$ cat src/rtl/cskip_serial_add32.sv
// cskip_serial_add32
//   Multi-cycle WIDTH-bit adder. It pushes one SLICE-bit chunk per clock through
//   a single carry-skip slice and chains the carry through a register.
//   Ports:
//     clk        rising-edge clock
//     rst        asynchronous, active-high reset
//     in_valid   operand set a/b/cin is valid      in_ready   block can accept operands
//     a, b       WIDTH-bit operands                cin        carry into bit 0
//     out_valid  sum/cout are valid                out_ready  consumer takes the result
//     sum        a + b + cin mod 2^WIDTH           cout       carry out of bit WIDTH-1
//     busy       an add is in flight or its result is waiting
module cskip_serial_add32 #(
    parameter int WIDTH = 32,
    parameter int SLICE = 8
) (
    input  logic             clk,
    input  logic             rst,
    input  logic             in_valid,
    output logic             in_ready,
    input  logic [WIDTH-1:0] a,
    input  logic [WIDTH-1:0] b,
    input  logic             cin,
    output logic             out_valid,
    input  logic             out_ready,
    output logic [WIDTH-1:0] sum,
    output logic             cout,
    output logic             busy
);

    localparam int NSLICES = WIDTH / SLICE;
    localparam int IDX_W   = (NSLICES > 1) ? $clog2(NSLICES) : 1;

    typedef enum logic [1:0] {IDLE, RUN, DONE} state_t;

    state_t                          state_q, state_d;
    logic [NSLICES-1:0][SLICE-1:0]   a_q, a_d;
    logic [NSLICES-1:0][SLICE-1:0]   b_q, b_d;
    logic [NSLICES-1:0][SLICE-1:0]   sum_q, sum_d;
    logic                            carry_q, carry_d;
    logic [IDX_W-1:0]                idx_q, idx_d;
    logic [SLICE-1:0]                slice_sum;
    logic                            slice_cout;
    logic                            last_pass;

    // One carry-skip slice: ripple carry internally, but when every bit
    // propagates the carry-out is taken straight from the carry-in.
    function automatic logic [SLICE:0] cskip_slice(input logic [SLICE-1:0] x,
                                                   input logic [SLICE-1:0] y,
                                                   input logic             ci);
        logic [SLICE-1:0] p;
        logic [SLICE-1:0] g;
        logic [SLICE-1:0] s;
        logic             c;
        p = x ^ y;
        g = x & y;
        c = ci;
        for (int i = 0; i < SLICE; i++) begin
            s[i] = p[i] ^ c;
            c    = g[i] | (p[i] & c);
        end
        return {((&p) ? ci : c), s};
    endfunction

    assign {slice_cout, slice_sum} = cskip_slice(a_q[idx_q], b_q[idx_q], carry_q);
    assign last_pass               = (idx_q == IDX_W'(NSLICES - 1));

    // State register
    always_ff @(posedge clk or posedge rst) begin
        if (rst) begin
            state_q <= IDLE;
        end else begin
            state_q <= state_d;
        end
    end

    // Next-state logic
    always_comb begin
        state_d = state_q;
        case (state_q)
            IDLE:    if (in_valid)  state_d = RUN;
            RUN:     if (last_pass) state_d = DONE;
            DONE:    if (out_ready) state_d = IDLE;
            default: state_d = IDLE;
        endcase
    end

    // Output decode
    always_comb begin
        in_ready  = (state_q == IDLE);
        out_valid = (state_q == DONE);
        busy      = (state_q == RUN) || (state_q == DONE);
    end

    // Datapath next-state: operands are captured only on the accept edge, and
    // the sum register is written only by slice passes.
    always_comb begin
        a_d     = a_q;
        b_d     = b_q;
        sum_d   = sum_q;
        carry_d = carry_q;
        idx_d   = idx_q;
        case (state_q)
            IDLE: begin
                if (in_valid) begin
                    a_d     = a;
                    b_d     = b;
                    carry_d = cin;
                    idx_d   = '0;
                end
            end
            RUN: begin
                sum_d[idx_q] = slice_sum;
                carry_d      = slice_cout;
                idx_d        = last_pass ? '0 : idx_q + 1'b1;
            end
            default: ;
        endcase
    end

    always_ff @(posedge clk or posedge rst) begin
        if (rst) begin
            a_q     <= '0;
            b_q     <= '0;
            sum_q   <= '0;
            carry_q <= 1'b0;
            idx_q   <= '0;
        end else begin
            a_q     <= a_d;
            b_q     <= b_d;
            sum_q   <= sum_d;
            carry_q <= carry_d;
            idx_q   <= idx_d;
        end
    end

    // After the final pass the carry register holds the carry out of the top bit.
    assign sum  = sum_q;
    assign cout = carry_q;

endmodule

$ cat config.mk
export PLATFORM = ihp-sg13g2
export DESIGN_NAME = cskip_serial_add32
export DESIGN_NICKNAME = d
export VERILOG_FILES = /design/src/rtl/cskip_serial_add32.sv
export SDC_FILE = /design/constraint.sdc
export NUM_CORES = 1
export LEC_CHECK = 0
export BUFFER_PORTS_ARGS = -buffer_cell sg13g2_buf_4
export CAP_MARGIN = 20
export CORE_ASPECT_RATIO = 1.2
export CORE_MARGIN = 25
export CORE_UTILIZATION = 56
export DETAILED_ROUTE_END_ITERATION = 10
export PLACE_DENSITY = 0.83
export SLEW_MARGIN = 20
export SYNTH_ARGS = -nofsm -noshare
export SYNTH_HDL_FRONTEND = slang
export SYNTH_SLANG_ARGS = --single-unit
$ cat constraint.sdc
create_clock -name clk -period 2.9 [get_ports clk]
set_input_delay 0.29 -clock clk [delete_from_list [all_inputs] [get_ports clk]]
set_output_delay 0.29 -clock clk [all_outputs]
set_load 0.01 [all_outputs]
======== After elaboration in Yosys (flattened, before gate mapping) ========
Index checks and enable logic that the tools add are counted.
storage, ports and cells
  register bits ........................... 101
  bits of input ports ..................... 69
  output and inout port bits .............. 36
  logic and storage cells ................. 77
operators by class
  add/sub/neg operators ................... 1
  magnitude comparators ................... 2
  equality and inequality tests ........... 7
  mux-type cells .......................... 17
  bitwise operators ....................... 26
  reduce and logical (&&, ||, !) cells .... 9
operators by type and width
  kind                 count
  $bmux 8 s2           2
  $bwmux 32            1
  $mux 8               3
  $demux 8 s2          1
  $mux 2               5
  $and 1x1->1          8
  $and 8x8->8          1
  $or 1x1->1           8
  $reduce_and 8->1     1
  $xor 1x1->1          8
  $xor 8x8->8          1
  $ne 2x2->1 const B   3
  $pmux 2 s3           1
  $reduce_and 3->1     2
  $eq 2x2->1 const B   2
  $pmux 2 s2           1
  $reduce_and 2->1     2
  $lt 2x3->1 const B   1
  $add 2x1->2 const B  1
  $eq 2x1->1 const B   1
  $ge 2x1->1 const B   1
  $logic_not 2->1      1
  $mux 1               2
  $ne 2x1->1 const B   1
  4 further kinds      4

======== Depth between registers and ports, before layout ========
Gate-level depths: netlist of the first run.
  word-level depth ........................ 21
  gate-level depth with buffers ........... 10
  mapped depth without buffers ............ 6

======== Worst setup path before layout of the first run ========
Ideal clock, no wire load.
  kind .................................... register to register
  start point ............................. register idx_q[0]
  end point ............................... register sum_q, in the netlist sum[23]
  setup time .............................. 121 ps
  arrival ................................. 1335 ps
  data required time ...................... 2779 ps
  setup slack ............................. 1444 ps
  cell stages (with the launch flop) ...... 11
  buffers on the path ..................... 4
  clock period less this slack ............ 1456 ps
  path through ............................ dfrbpq_1 -> buf_8 -> buf_16 -> mux4_1 -> a21oi_2 -> or3_1 -> a21o_1 -> buf_4 -> buf_2 -> nor4_1 -> nand3b_1
between the ends
  cells in the longest elaborated chain, start to end .. 19
  elaborated cells between the ends (all ways) .. 27
  those cells by class .................... order compare (2); mux (7); bitwise (17); reduce/logical (1)
ends and longest elaborated chain
  what                          RTL line  source
  start, declared               40        logic [IDX_W-1:0] idx_q, idx_d;
  start signal, assigned        132       idx_q <= idx_d;
  $bmux 8 s2                    64        assign {slice_cout, slice_sum} = cskip_slice(a_q[idx_q], b_q[idx_q], carry_q);
  $mux 8 (implied by the code)  64
  $xor 8x8->8                   54        p = x ^ y;
  $and 1x1->1                   59        c = g[i] | (p[i] & c);
  $or 1x1->1                    59
  $and 1x1->1                   59
  $or 1x1->1                    59
  $and 1x1->1                   59
  [3 not listed]                n/a
  $and 1x1->1                   59
  $or 1x1->1                    59
  $and 1x1->1                   59
  $or 1x1->1                    59
  $and 1x1->1                   59
  $or 1x1->1                    59
  $xor 1x1->1                   58        s[i] = p[i] ^ c;
  $bwmux 32 *                   112       sum_d[idx_q] = slice_sum;
  end signal, assigned          130       sum_q <= sum_d;
  end, declared                 38        logic [NSLICES-1:0][SLICE-1:0] sum_q, sum_d;
Every way passes the cells marked *; elsewhere a longest branch is shown, timed or not. The select of a mux whose other input is x is not followed.
A chain may end at the register's enable or synchronous reset.

======== Worst setup path after layout of the first run ========
  start point ............................. register idx_q[0]
  end point ............................... register sum_q, in the netlist sum[20]
between the ends
  cells in the longest elaborated chain, start to end .. 13
  elaborated cells between the ends (all ways) .. 21
  those cells by class .................... order compare (2); mux (7); bitwise (11); reduce/logical (1)
ends and longest elaborated chain
  what                          RTL line
  $bmux 8 s2                    64
  $mux 8 (implied by the code)  64
  $xor 8x8->8                   54
  $and 1x1->1                   59
  $or 1x1->1                    59
  $and 1x1->1                   59
  $or 1x1->1                    59
  $and 1x1->1                   59
  $or 1x1->1                    59
  $and 1x1->1                   59
  $or 1x1->1                    59
  $xor 1x1->1                   58
  $bwmux 32 *                   112
Marked as above.

==> impl_metrics.json, run 1 <==
{
  "synth_ff_type": "dfrbpq_1",
  "start_kind": "flop",
  "dieArea_um2": 31300,
  "pre_cts_ws_ns": 0.878,
  "clock_skew_ns": 0.00548,
  "wl_metal2_um": 9030,
  "r2r_cells": 8,
  "clk_pin_slew_ns": 0.04,
  "setup_tns_ns": 0,
  "grt_usage": 0.0763,
  "drive_above_1_share": 0.228,
  "synth.avg_cell_area_um2": 22.5,
  "max_slew_margin": 0.856,
  "drv_cap": 0,
  "overflow": 0,
  "arrival_ns": 2.28,
  "h-tree-depth": 4,
  "status": "finished, violations left",
  "insertion_delay_ns": 0.34,
  "hold_path_class": "input pin to flop",
  "rsz0062_at_grt": "false",
  "io-pin-count": 105,
  "diodes": 0,
  "cts_made_buffers": 17,
  "start_util": 0.575,
  "critical_path_required_ns": 3.12,
  "final_nets": 608,
  "root_buffer": "buf_4",
  "grt_pass1_wl_um": 27000,
  "die_h_um": 189,
  "cts_hold_buf": 0,
  "crit_start": "idx_q[0]$_DFFE_PP0P_",
  "endpoint": "sum[20]$_DFFE_PP0P_",
  "vias_per_cell": 6.48,
  "tapCellCount": 0,
  "hold_viol": 0,
  "synthesis.nets": 470,
  "initialDrtViolationCount": 241,
  "setup_viol": 0,
  "crit_fanout": 8,
  "cts_buffer_depth": 2,
  "fin_ws_ns": 0.840,
  "synth_seq_area_share": 0.549,
  "drc": 0,
  "dr.pass1.iters": 4,
  "coreArea_um2": 15700,
  "tightest_slew_ns": 0.361,
  "dp_cells": 520,
  "antenna_found_initial": 0,
  "synth.distinct_cells": 32,
  "ant_nets": 0,
  "dieWidth_um": 166,
  "r2r_start": "idx_q[0]$_DFFE_PP0P_",
  "area_growth_syn_to_layout_pct": 22.1,
  "nFillCells": 678,
  "finalWirelength_um": 17500,
  "drv_fanout": 1,
  "cts_tree": "built",
  "fin_crit_ns": 2.06,
  "synth_commonest_cells": "101 x dfrbpq_1, 81 x mux2_1, 23 x nor2_1, 20 x nand2_1, 20 x o21ai_1",
  "ys_warn_count": 1,
  "fmax_ghz": 0.485,
  "portBuffers": 104,
  "finalCritPeriodShare": 0.710,
  "post-dp-hpwl_um": 14200,
  "gp_congestion": 0.542,
  "wire_per_inst_um": 32.0,
  "synth_top_area_frac": 0.549,
  "synth_seq_cells": 101,
  "rows": 36,
  "cts_setup_buffers": 0,
  "wl_metal3_um": 7930,
  "synth.area.top_cells": "dfrbpq_1 55%, mux2_1 16%, mux4_1 6.8%",
  "wl_metal4_um": 527,
  "grt_pass1_vias": 3744,
  "synth_area_um2": 9010,
  "synth_cells": 401,
  "violations": "fanout limit",
  "vias": 3551,
  "cts_resized": 0,
  "finalMaxSlewViolations": 0,
  "yosys.cell_count.top_type": "dfrbpq_1",
  "r2r_end": "sum[20]$_DFFE_PP0P_",
  "reg2reg_slack_ns": 0.84,
  "instances_no_fill": 548,
  "path_class": "flop to flop",
  "clock_sinks": 101,
  "endpoint_kind": "flop",
  "grt_max_degree": 17,
  "yosys.area.top_type": "dfrbpq_1"
}
-- flip-flops by register name (all words and copies together) (netlist names) --
signal,flops
idx_q,2
sum,32
state_q,2
b_q,32
cout,1
a_q,32
-- per-stage QoR --
| stage | hold slack, ns | utilization | instance area (um2) |
|---|---|---|---|
| 6_report | 0.103 | 0.701 | 11000 |
| 5_1_grt | 0.0760 | 0.701 | 11000 |
| 4_1_cts | 0.0890 | 0.701 | 11000 |
| 3_5_place_dp | 0.280 | 0.672 | 10500 |
| 3_3_place_gp | 0.277 | 0.672 | 10500 |
| 2_1_floorplan | 0.288 | - | 9010 |
-- how the worst min path moves through the flow --
stage | from | to | slack [ns] | cells past startpoint
6_report | out_ready | state_q[1]$_DFFE_PP0P_ | 0.10 | 2
5_1_grt | out_ready | state_q[1]$_DFFE_PP0P_ | 0.08 | 2
4_1_cts | out_ready | state_q[1]$_DFFE_PP0P_ | 0.09 | 2
3_5_place_dp | sum[22]$_DFFE_PP0P_ | sum[22]$_DFFE_PP0P_ | 0.28 | 2
3_3_place_gp | sum[22]$_DFFE_PP0P_ | sum[22]$_DFFE_PP0P_ | 0.28 | 2
2_1_floorplan | sum[14]$_DFFE_PP0P_ | sum[14]$_DFFE_PP0P_ | 0.29 | 2
-- logic make-up after synthesis --
kind of cell / count (synthesis) / synth area share
buf+inv: 35 / 0.0359
mux: 97 / 0.231
flops: 101 / 0.549
simple gates: 105 / 0.106
xor+xnor: 14 / 0.0226
compound gates: 49 / 0.0553
-- cell usage in the layout (no fill, tap or decap), drive strengths merged --
cell	netlist	routed
a21o	1	1
a21oi	9	9
a221oi	3	3
a22oi	16	16
and2	8	8
and3	1	1
buf	26	162
dfrbpq	101	101
inv	9	20
mux2	81	81
mux4	16	16
nand2	20	20
nand2b	5	5
nand3	10	10
nand3b	4	4
nand4	6	6
nor2	23	23
nor2b	7	7
nor3	7	7
nor4	4	4
o21ai	20	20
or2	4	4
or3	2	2
or4	4	4
xnor2	4	4
xor2	10	10
-- worst max-delay path: stages (launching register included) --
cell and delay [ns]:
dfrbpq_1 0.31, buf_2 0.28, mux4_1 0.32, and2_1 0.13, nor3_2 0.14, a21o_1 0.22
buf_1 0.19, xnor2_1 0.20, mux2_1 0.15
-- per-layer routing --
| layer | part of all wire | GRT usage | vias to the layer above |
|---|---|---|---|
| Metal2 | 0.52 | 0.192 | 1628 |
| Metal1 | - | - | 1838 |
| Metal4 | 0.030 | 0 | 2 |
| Metal5 | 0.0014 | 0 | - |
| Metal3 | 0.45 | 0.121 | 83 |
-- final cells by class --
cell class / count / area (um2) / share of cell area
multi-input combinational: 265 / 3740 / 0.340
clock buffer: 17 / 392 / 0.0356
timing repair buffer: 145 / 1810 / 0.165
clock inverter: 11 / 59.9 / 0.00545
inverter: 9 / 49.0 / 0.00446
sequential: 101 / 4950 / 0.450
Power of run 1 is not shown: default switching activity piles up to over one toggle a cycle in this logic, so the estimate is an artifact.
==> run 2, diff against run 1 <==
CORE_UTILIZATION = 50   (was 56)
PLACE_DENSITY = 0.78   (was 0.83)
clock period = 1.7 ns   (was 2.9 ns; I/O delays follow)
==> run 2 against run 1 <==
  * The run still ends with fanout limit unresolved
  * Sequential share of layout area decreased by 2.4 points
  * Routed wire length grew 1.3%
  * Die area up 8.5%
  * Clock skew grew 0.0037 ns
  * Via count increased by 2.9%
  * Final cell count grew 4.0%
  * Non-clock buffer count increased by 22
  * Critical endpoint is now sum[4]$_DFFE_PP0P_
  * Utilization is 3.8 points lower
  * Count of clock-buffer cells in the layout unchanged
  * Hold slack got worse by 0.036 ns
==> impl_metrics.json, run 2 (synthesized netlist as in run 1, its figures left out) <==
{
  "most-common-layout-cells": "106 x buf_4, 99 x dfrbpq_1, 81 x mux2_1",
  "vias": 3655,
  "portBuffers": 104,
  "post-dp-hpwl_um": 14400,
  "setup_tns_ns": 0,
  "io-pin-count": 105,
  "overflow": 0,
  "gp_congestion": 0.526,
  "cts_made_buffers": 17,
  "cts_tree": "built",
  "drv_cap": 0,
  "root_buffer": "buf_8",
  "fin_ws_ns": 0.141,
  "finalCritPeriodShare": 0.917,
  "drive_above_1_share": 0.246,
  "dieWidth_um": 173,
  "instances_no_fill": 570,
  "insertion_delay_ns": 0.30,
  "tightest_slew_ns": 0.294,
  "diodes": 0,
  "die_h_um": 197,
  "clock_sinks": 101,
  "final_common_cell": "buf_4",
  "area_growth_syn_to_layout_pct": 29.0,
  "tapCellCount": 0,
  "nFillCells": 783,
  "setup_viol": 0,
  "cp_slowest_cell": "mux4_1",
  "wire_per_inst_um": 31.1,
  "initialDrtViolationCount": 248,
  "h-tree-depth": 4,
  "clock_skew_ns": 0.00919,
  "dieArea_um2": 34000,
  "dr.pass1.iters": 4,
  "max_slew_margin": 0.883,
  "max_stage_delay_ns": 0.30,
  "endpoint_kind": "flop",
  "rsz0062_at_grt": "false",
  "clk_pin_slew_ns": 0.03,
  "vias_per_cell": 6.41,
  "arrival_ns": 1.73,
  "finalWirelength_um": 17700,
  "path_buf_inv": 2,
  "start_kind": "flop",
  "start_util": 0.514,
  "critical_path_required_ns": 1.88,
  "crit_chain": "buf_8 -> mux4_1 -> and2_1 -> nor3_2 -> a21o_2 -> buf_2 -> xnor2_1 -> mux2_1",
  "crit_fanout": 8,
  "grt_max_degree": 17,
  "fmax_ghz": 0.642,
  "cts_buffer_depth": 2,
  "pre_cts_ws_ns": 0.0284,
  "drv_fanout": 1,
  "final_nets": 630,
  "status": "finished, violations left",
  "drc": 0,
  "dp_cells": 531,
  "violations": "fanout limit",
  "grt_pass1_wl_um": 26400,
  "ant_nets": 0,
  "path_class": "flop to flop",
  "rows": 38,
  "grt_pass1_vias": 3658,
  "hold_viol": 0,
  "antenna_found_initial": 0,
  "hold_path_class": "input pin to flop",
  "grt_usage": 0.0705,
  "finalMaxSlewViolations": 0,
  "coreArea_um2": 17500,
  "fin_crit_ns": 1.56,
  "path_delay_family": "multiplexers"
}
==> run 2: changes by cell type in the layout (fill, tap and decap cells not counted), moves of 2 or more <==
cell,delta
dfrbpq_2,+2
buf_16,+16
dfrbpq_1,-2
buf_2,+5
buf_1,+10
buf_8,-11
==> run 2: through the flow <==
stage / instance area [um2] / util / hold slack [ns]
after floorplan: 9010 / - / 0.252
after global placement: 10700 / 0.610 / 0.277
after detailed placement: 10700 / 0.610 / 0.283
after CTS: 11500 / 0.657 / 0.0147
after global routing: 11600 / 0.663 / 0.00365
final: 11600 / 0.663 / 0.0669
==> run 2: repair_timing <==
action                                 4_1_cts  5_1_grt
endpoints found under the hold margin        0        1
setup buffers                                0       10
gates resized for setup                      1        7
setup endpoints to repair                    1       17
hold buffers                                 0        1
pin swaps                                    0        4
cloned                                       0        0
==> run 2: per-layer routing <==
metal   up-vias  wire [um]  track usage
Metal5        -          9            0
Metal4        2        554     0.000780
Metal3      108       7510        0.105
Metal2     1662       9650        0.183
Metal1     1883          -            -
==> run 2: area by class of cell <==
class,count,area (um2),share of cell area
Sequential cell,101,4950,0.426
Multi-Input combinational cell,265,3740,0.322
Timing Repair Buffer,167,2070,0.178
Clock buffer,17,749,0.0645
Clock inverter,11,59.9,0.00515
Inverter,9,50.8,0.00437
==> run 2: path summary, 6_finish.rpt <==
check	from	to	slack, ns	cells after the start
setup / recovery	idx_q[0]$_DFFE_PP0P_	sum[4]$_DFFE_PP0P_	0.14	8
setup reg to reg	idx_q[0]$_DFFE_PP0P_	sum[4]$_DFFE_PP0P_	0.14	8
max in group asynchronous	rst	idx_q[0]$_DFFE_PP0P_	1.01	5
hold / removal	b[15]	b_q[15]$_DFFE_PP0P_	0.07	2
hold reg to reg	sum[14]$_DFFE_PP0P_	sum[14]$_DFFE_PP0P_	0.29	2
min in group asynchronous	rst	a_q[2]$_DFFE_PP0P_	0.14	2
Power of run 2 is left out for the same reason.
==> run 3, diff against run 2 <==
REMOVE_ABC_BUFFERS = 1   (was not set)
==> run 3 against run 2 <==
  * The run still ends with fanout limit unresolved
  * Routed wire length grew 1.0%
  * Via count shrank 1.5%
  * Global-route usage grew 0.24 points
  * Final cell count shrank 0.53%
  * First-iteration DRC count shrank 33%
  * Maximum frequency shrank 3.4%
  * Hold slack lost 0.037 ns
  * Setup slack lost 0.055 ns
  * Non-clock buffer count shrank 3
  * Critical endpoint is now sum[14]$_DFFE_PP0P_
  * Largest cell class unchanged
==> impl_metrics.json, run 3 (synthesized netlist as in run 1, its figures left out) <==
{
  "status": "finished, violations left",
  "violations": "fanout limit",
  "path_class": "flop to flop",
  "fin_crit_ns": 1.61,
  "cts_tree": "built",
  "io-pin-count": 105,
  "pre_cts_ws_ns": -0.0840,
  "cts_buffer_depth": 2,
  "min_from": "out_ready",
  "dr.pass1.iters": 4,
  "cts_made_buffers": 17,
  "wire_per_inst_um": 31.6,
  "path_delay_family": "buffers and inverters",
  "rsz0062_at_grt": "false",
  "place_area_um2": 10700,
  "hold_viol": 0,
  "clk_pin_slew_ns": 0.03,
  "vias_per_cell": 6.35,
  "grt_pass1_vias": 3909,
  "tapCellCount": 0,
  "hold_path_class": "input pin to flop",
  "grt_max_degree": 17,
  "final_nets": 627,
  "timing.hold.ws_ns": 0.0297,
  "cts_hold_buf": 0,
  "r2r_cells": 10,
  "dieArea_um2": 34000,
  "rows": 38,
  "post-dp-hpwl_um": 14400,
  "grt_usage": 0.0730,
  "arrival_ns": 1.78,
  "holdPathEnd": "state_q[1]$_DFFE_PP0P_",
  "final_common_cell": "buf_4",
  "h-tree-depth": 4,
  "start_kind": "flop",
  "finalWirelength_um": 17900,
  "crit_start": "idx_q[1]$_DFFE_PP0P_",
  "portBuffers": 104,
  "fin_ws_ns": 0.0867,
  "vias": 3600,
  "crit_chain": "buf_2 -> buf_1 -> mux4_1 -> xor2_1 -> buf_1 -> nand3_1 -> a221oi_1 -> a221oi_1 -> buf_2 -> o21ai_1",
  "antenna_found_initial": 0,
  "start_util": 0.514,
  "setup_viol": 0,
  "grt_pass1_wl_um": 27500,
  "overflow": 0,
  "r2r_start": "idx_q[1]$_DFFE_PP0P_",
  "min_delay_path_depth": 2,
  "root_buffer": "buf_8",
  "finalMaxSlewViolations": 0,
  "drv_fanout": 1,
  "drive_above_1_share": 0.257,
  "crit_fanout": 7,
  "max_slew_margin": 0.878,
  "area_growth_syn_to_layout_pct": 28.6,
  "drc": 0,
  "path_buf_inv": 4,
  "initialDrtViolationCount": 166,
  "most-common-layout-cells": "106 x buf_4, 100 x dfrbpq_1, 81 x mux2_1",
  "dieWidth_um": 173,
  "endpoint_kind": "flop",
  "clock_skew_ns": 0.0143,
  "critical_path_required_ns": 1.87,
  "drv_cap": 0,
  "cp_slowest_cell": "mux4_1",
  "max_stage_delay_ns": 0.21,
  "diodes": 0,
  "path_depth": 10,
  "stdcell_area_um2": 11600,
  "tightest_slew_ns": 0.307,
  "gp_congestion": 0.533,
  "ant_nets": 0,
  "reg2reg_slack_ns": 0.09,
  "die_h_um": 197,
  "clock_sinks": 101,
  "coreArea_um2": 17500,
  "fmax_ghz": 0.620,
  "r2r_end": "sum[14]$_DFFE_PP0P_",
  "insertion_delay_ns": 0.30,
  "finalCritPeriodShare": 0.949
}
[run 3: worst max-delay path by stage]
stage,end,slack [ns]
floorplan,cout$_DFFE_PP0P_,-0.63
global placement,sum[14]$_DFFE_PP0P_,-0.06
detailed placement,sum[15]$_DFFE_PP0P_,-0.08
CTS,sum[7]$_DFFE_PP0P_,-0.006
global route,sum[31]$_DFFE_PP0P_,0.02
finish,sum[14]$_DFFE_PP0P_,0.09
[run 3: per-stage QoR]
| stage | util | TNS, ns | instances |
|---|---|---|---|
| after global placement | 0.609 | -0.259 | 531 |
| after detailed placement | 0.609 | -0.400 | 531 |
| final | 0.662 | 0 | 567 |
| after floorplan | - | -80.57 | 375 |
| after CTS | 0.657 | -0.00573 | 562 |
| after global routing | 0.662 | 0 | 567 |
[run 3: cell type report]
| cell class | instances | area (um2) |
|---|---|---|
| Inverter | 9 | 49.0 |
| Fill cell | 779 | 5930 |
| Sequential cell | 101 | 4950 |
| Timing Repair Buffer | 164 | 2020 |
| Clock buffer | 17 | 749 |
| Clock inverter | 11 | 59.9 |
| Multi-Input combinational cell | 265 | 3760 |
[run 3: timing repair]
item / in CTS / in global routing
endpoints found under the setup margin: 9 / 16
gates resized for setup: 2 / 7
pin swaps: 2 / 3
setup buffers: 3 / 5
cloned: 0 / 0
[run 3: routing by layer]
metal | routed length (um) | track usage | share of wire | vias up
Metal4 | 520 | 0.00247 | 0.029 | 0
Metal1 | - | - | - | 1880
Metal3 | 8170 | 0.118 | 0.46 | 88
Metal2 | 9220 | 0.177 | 0.51 | 1632
Metal5 | 0 | 0 | 0 | -
Power of run 3 is left out for the same reason.
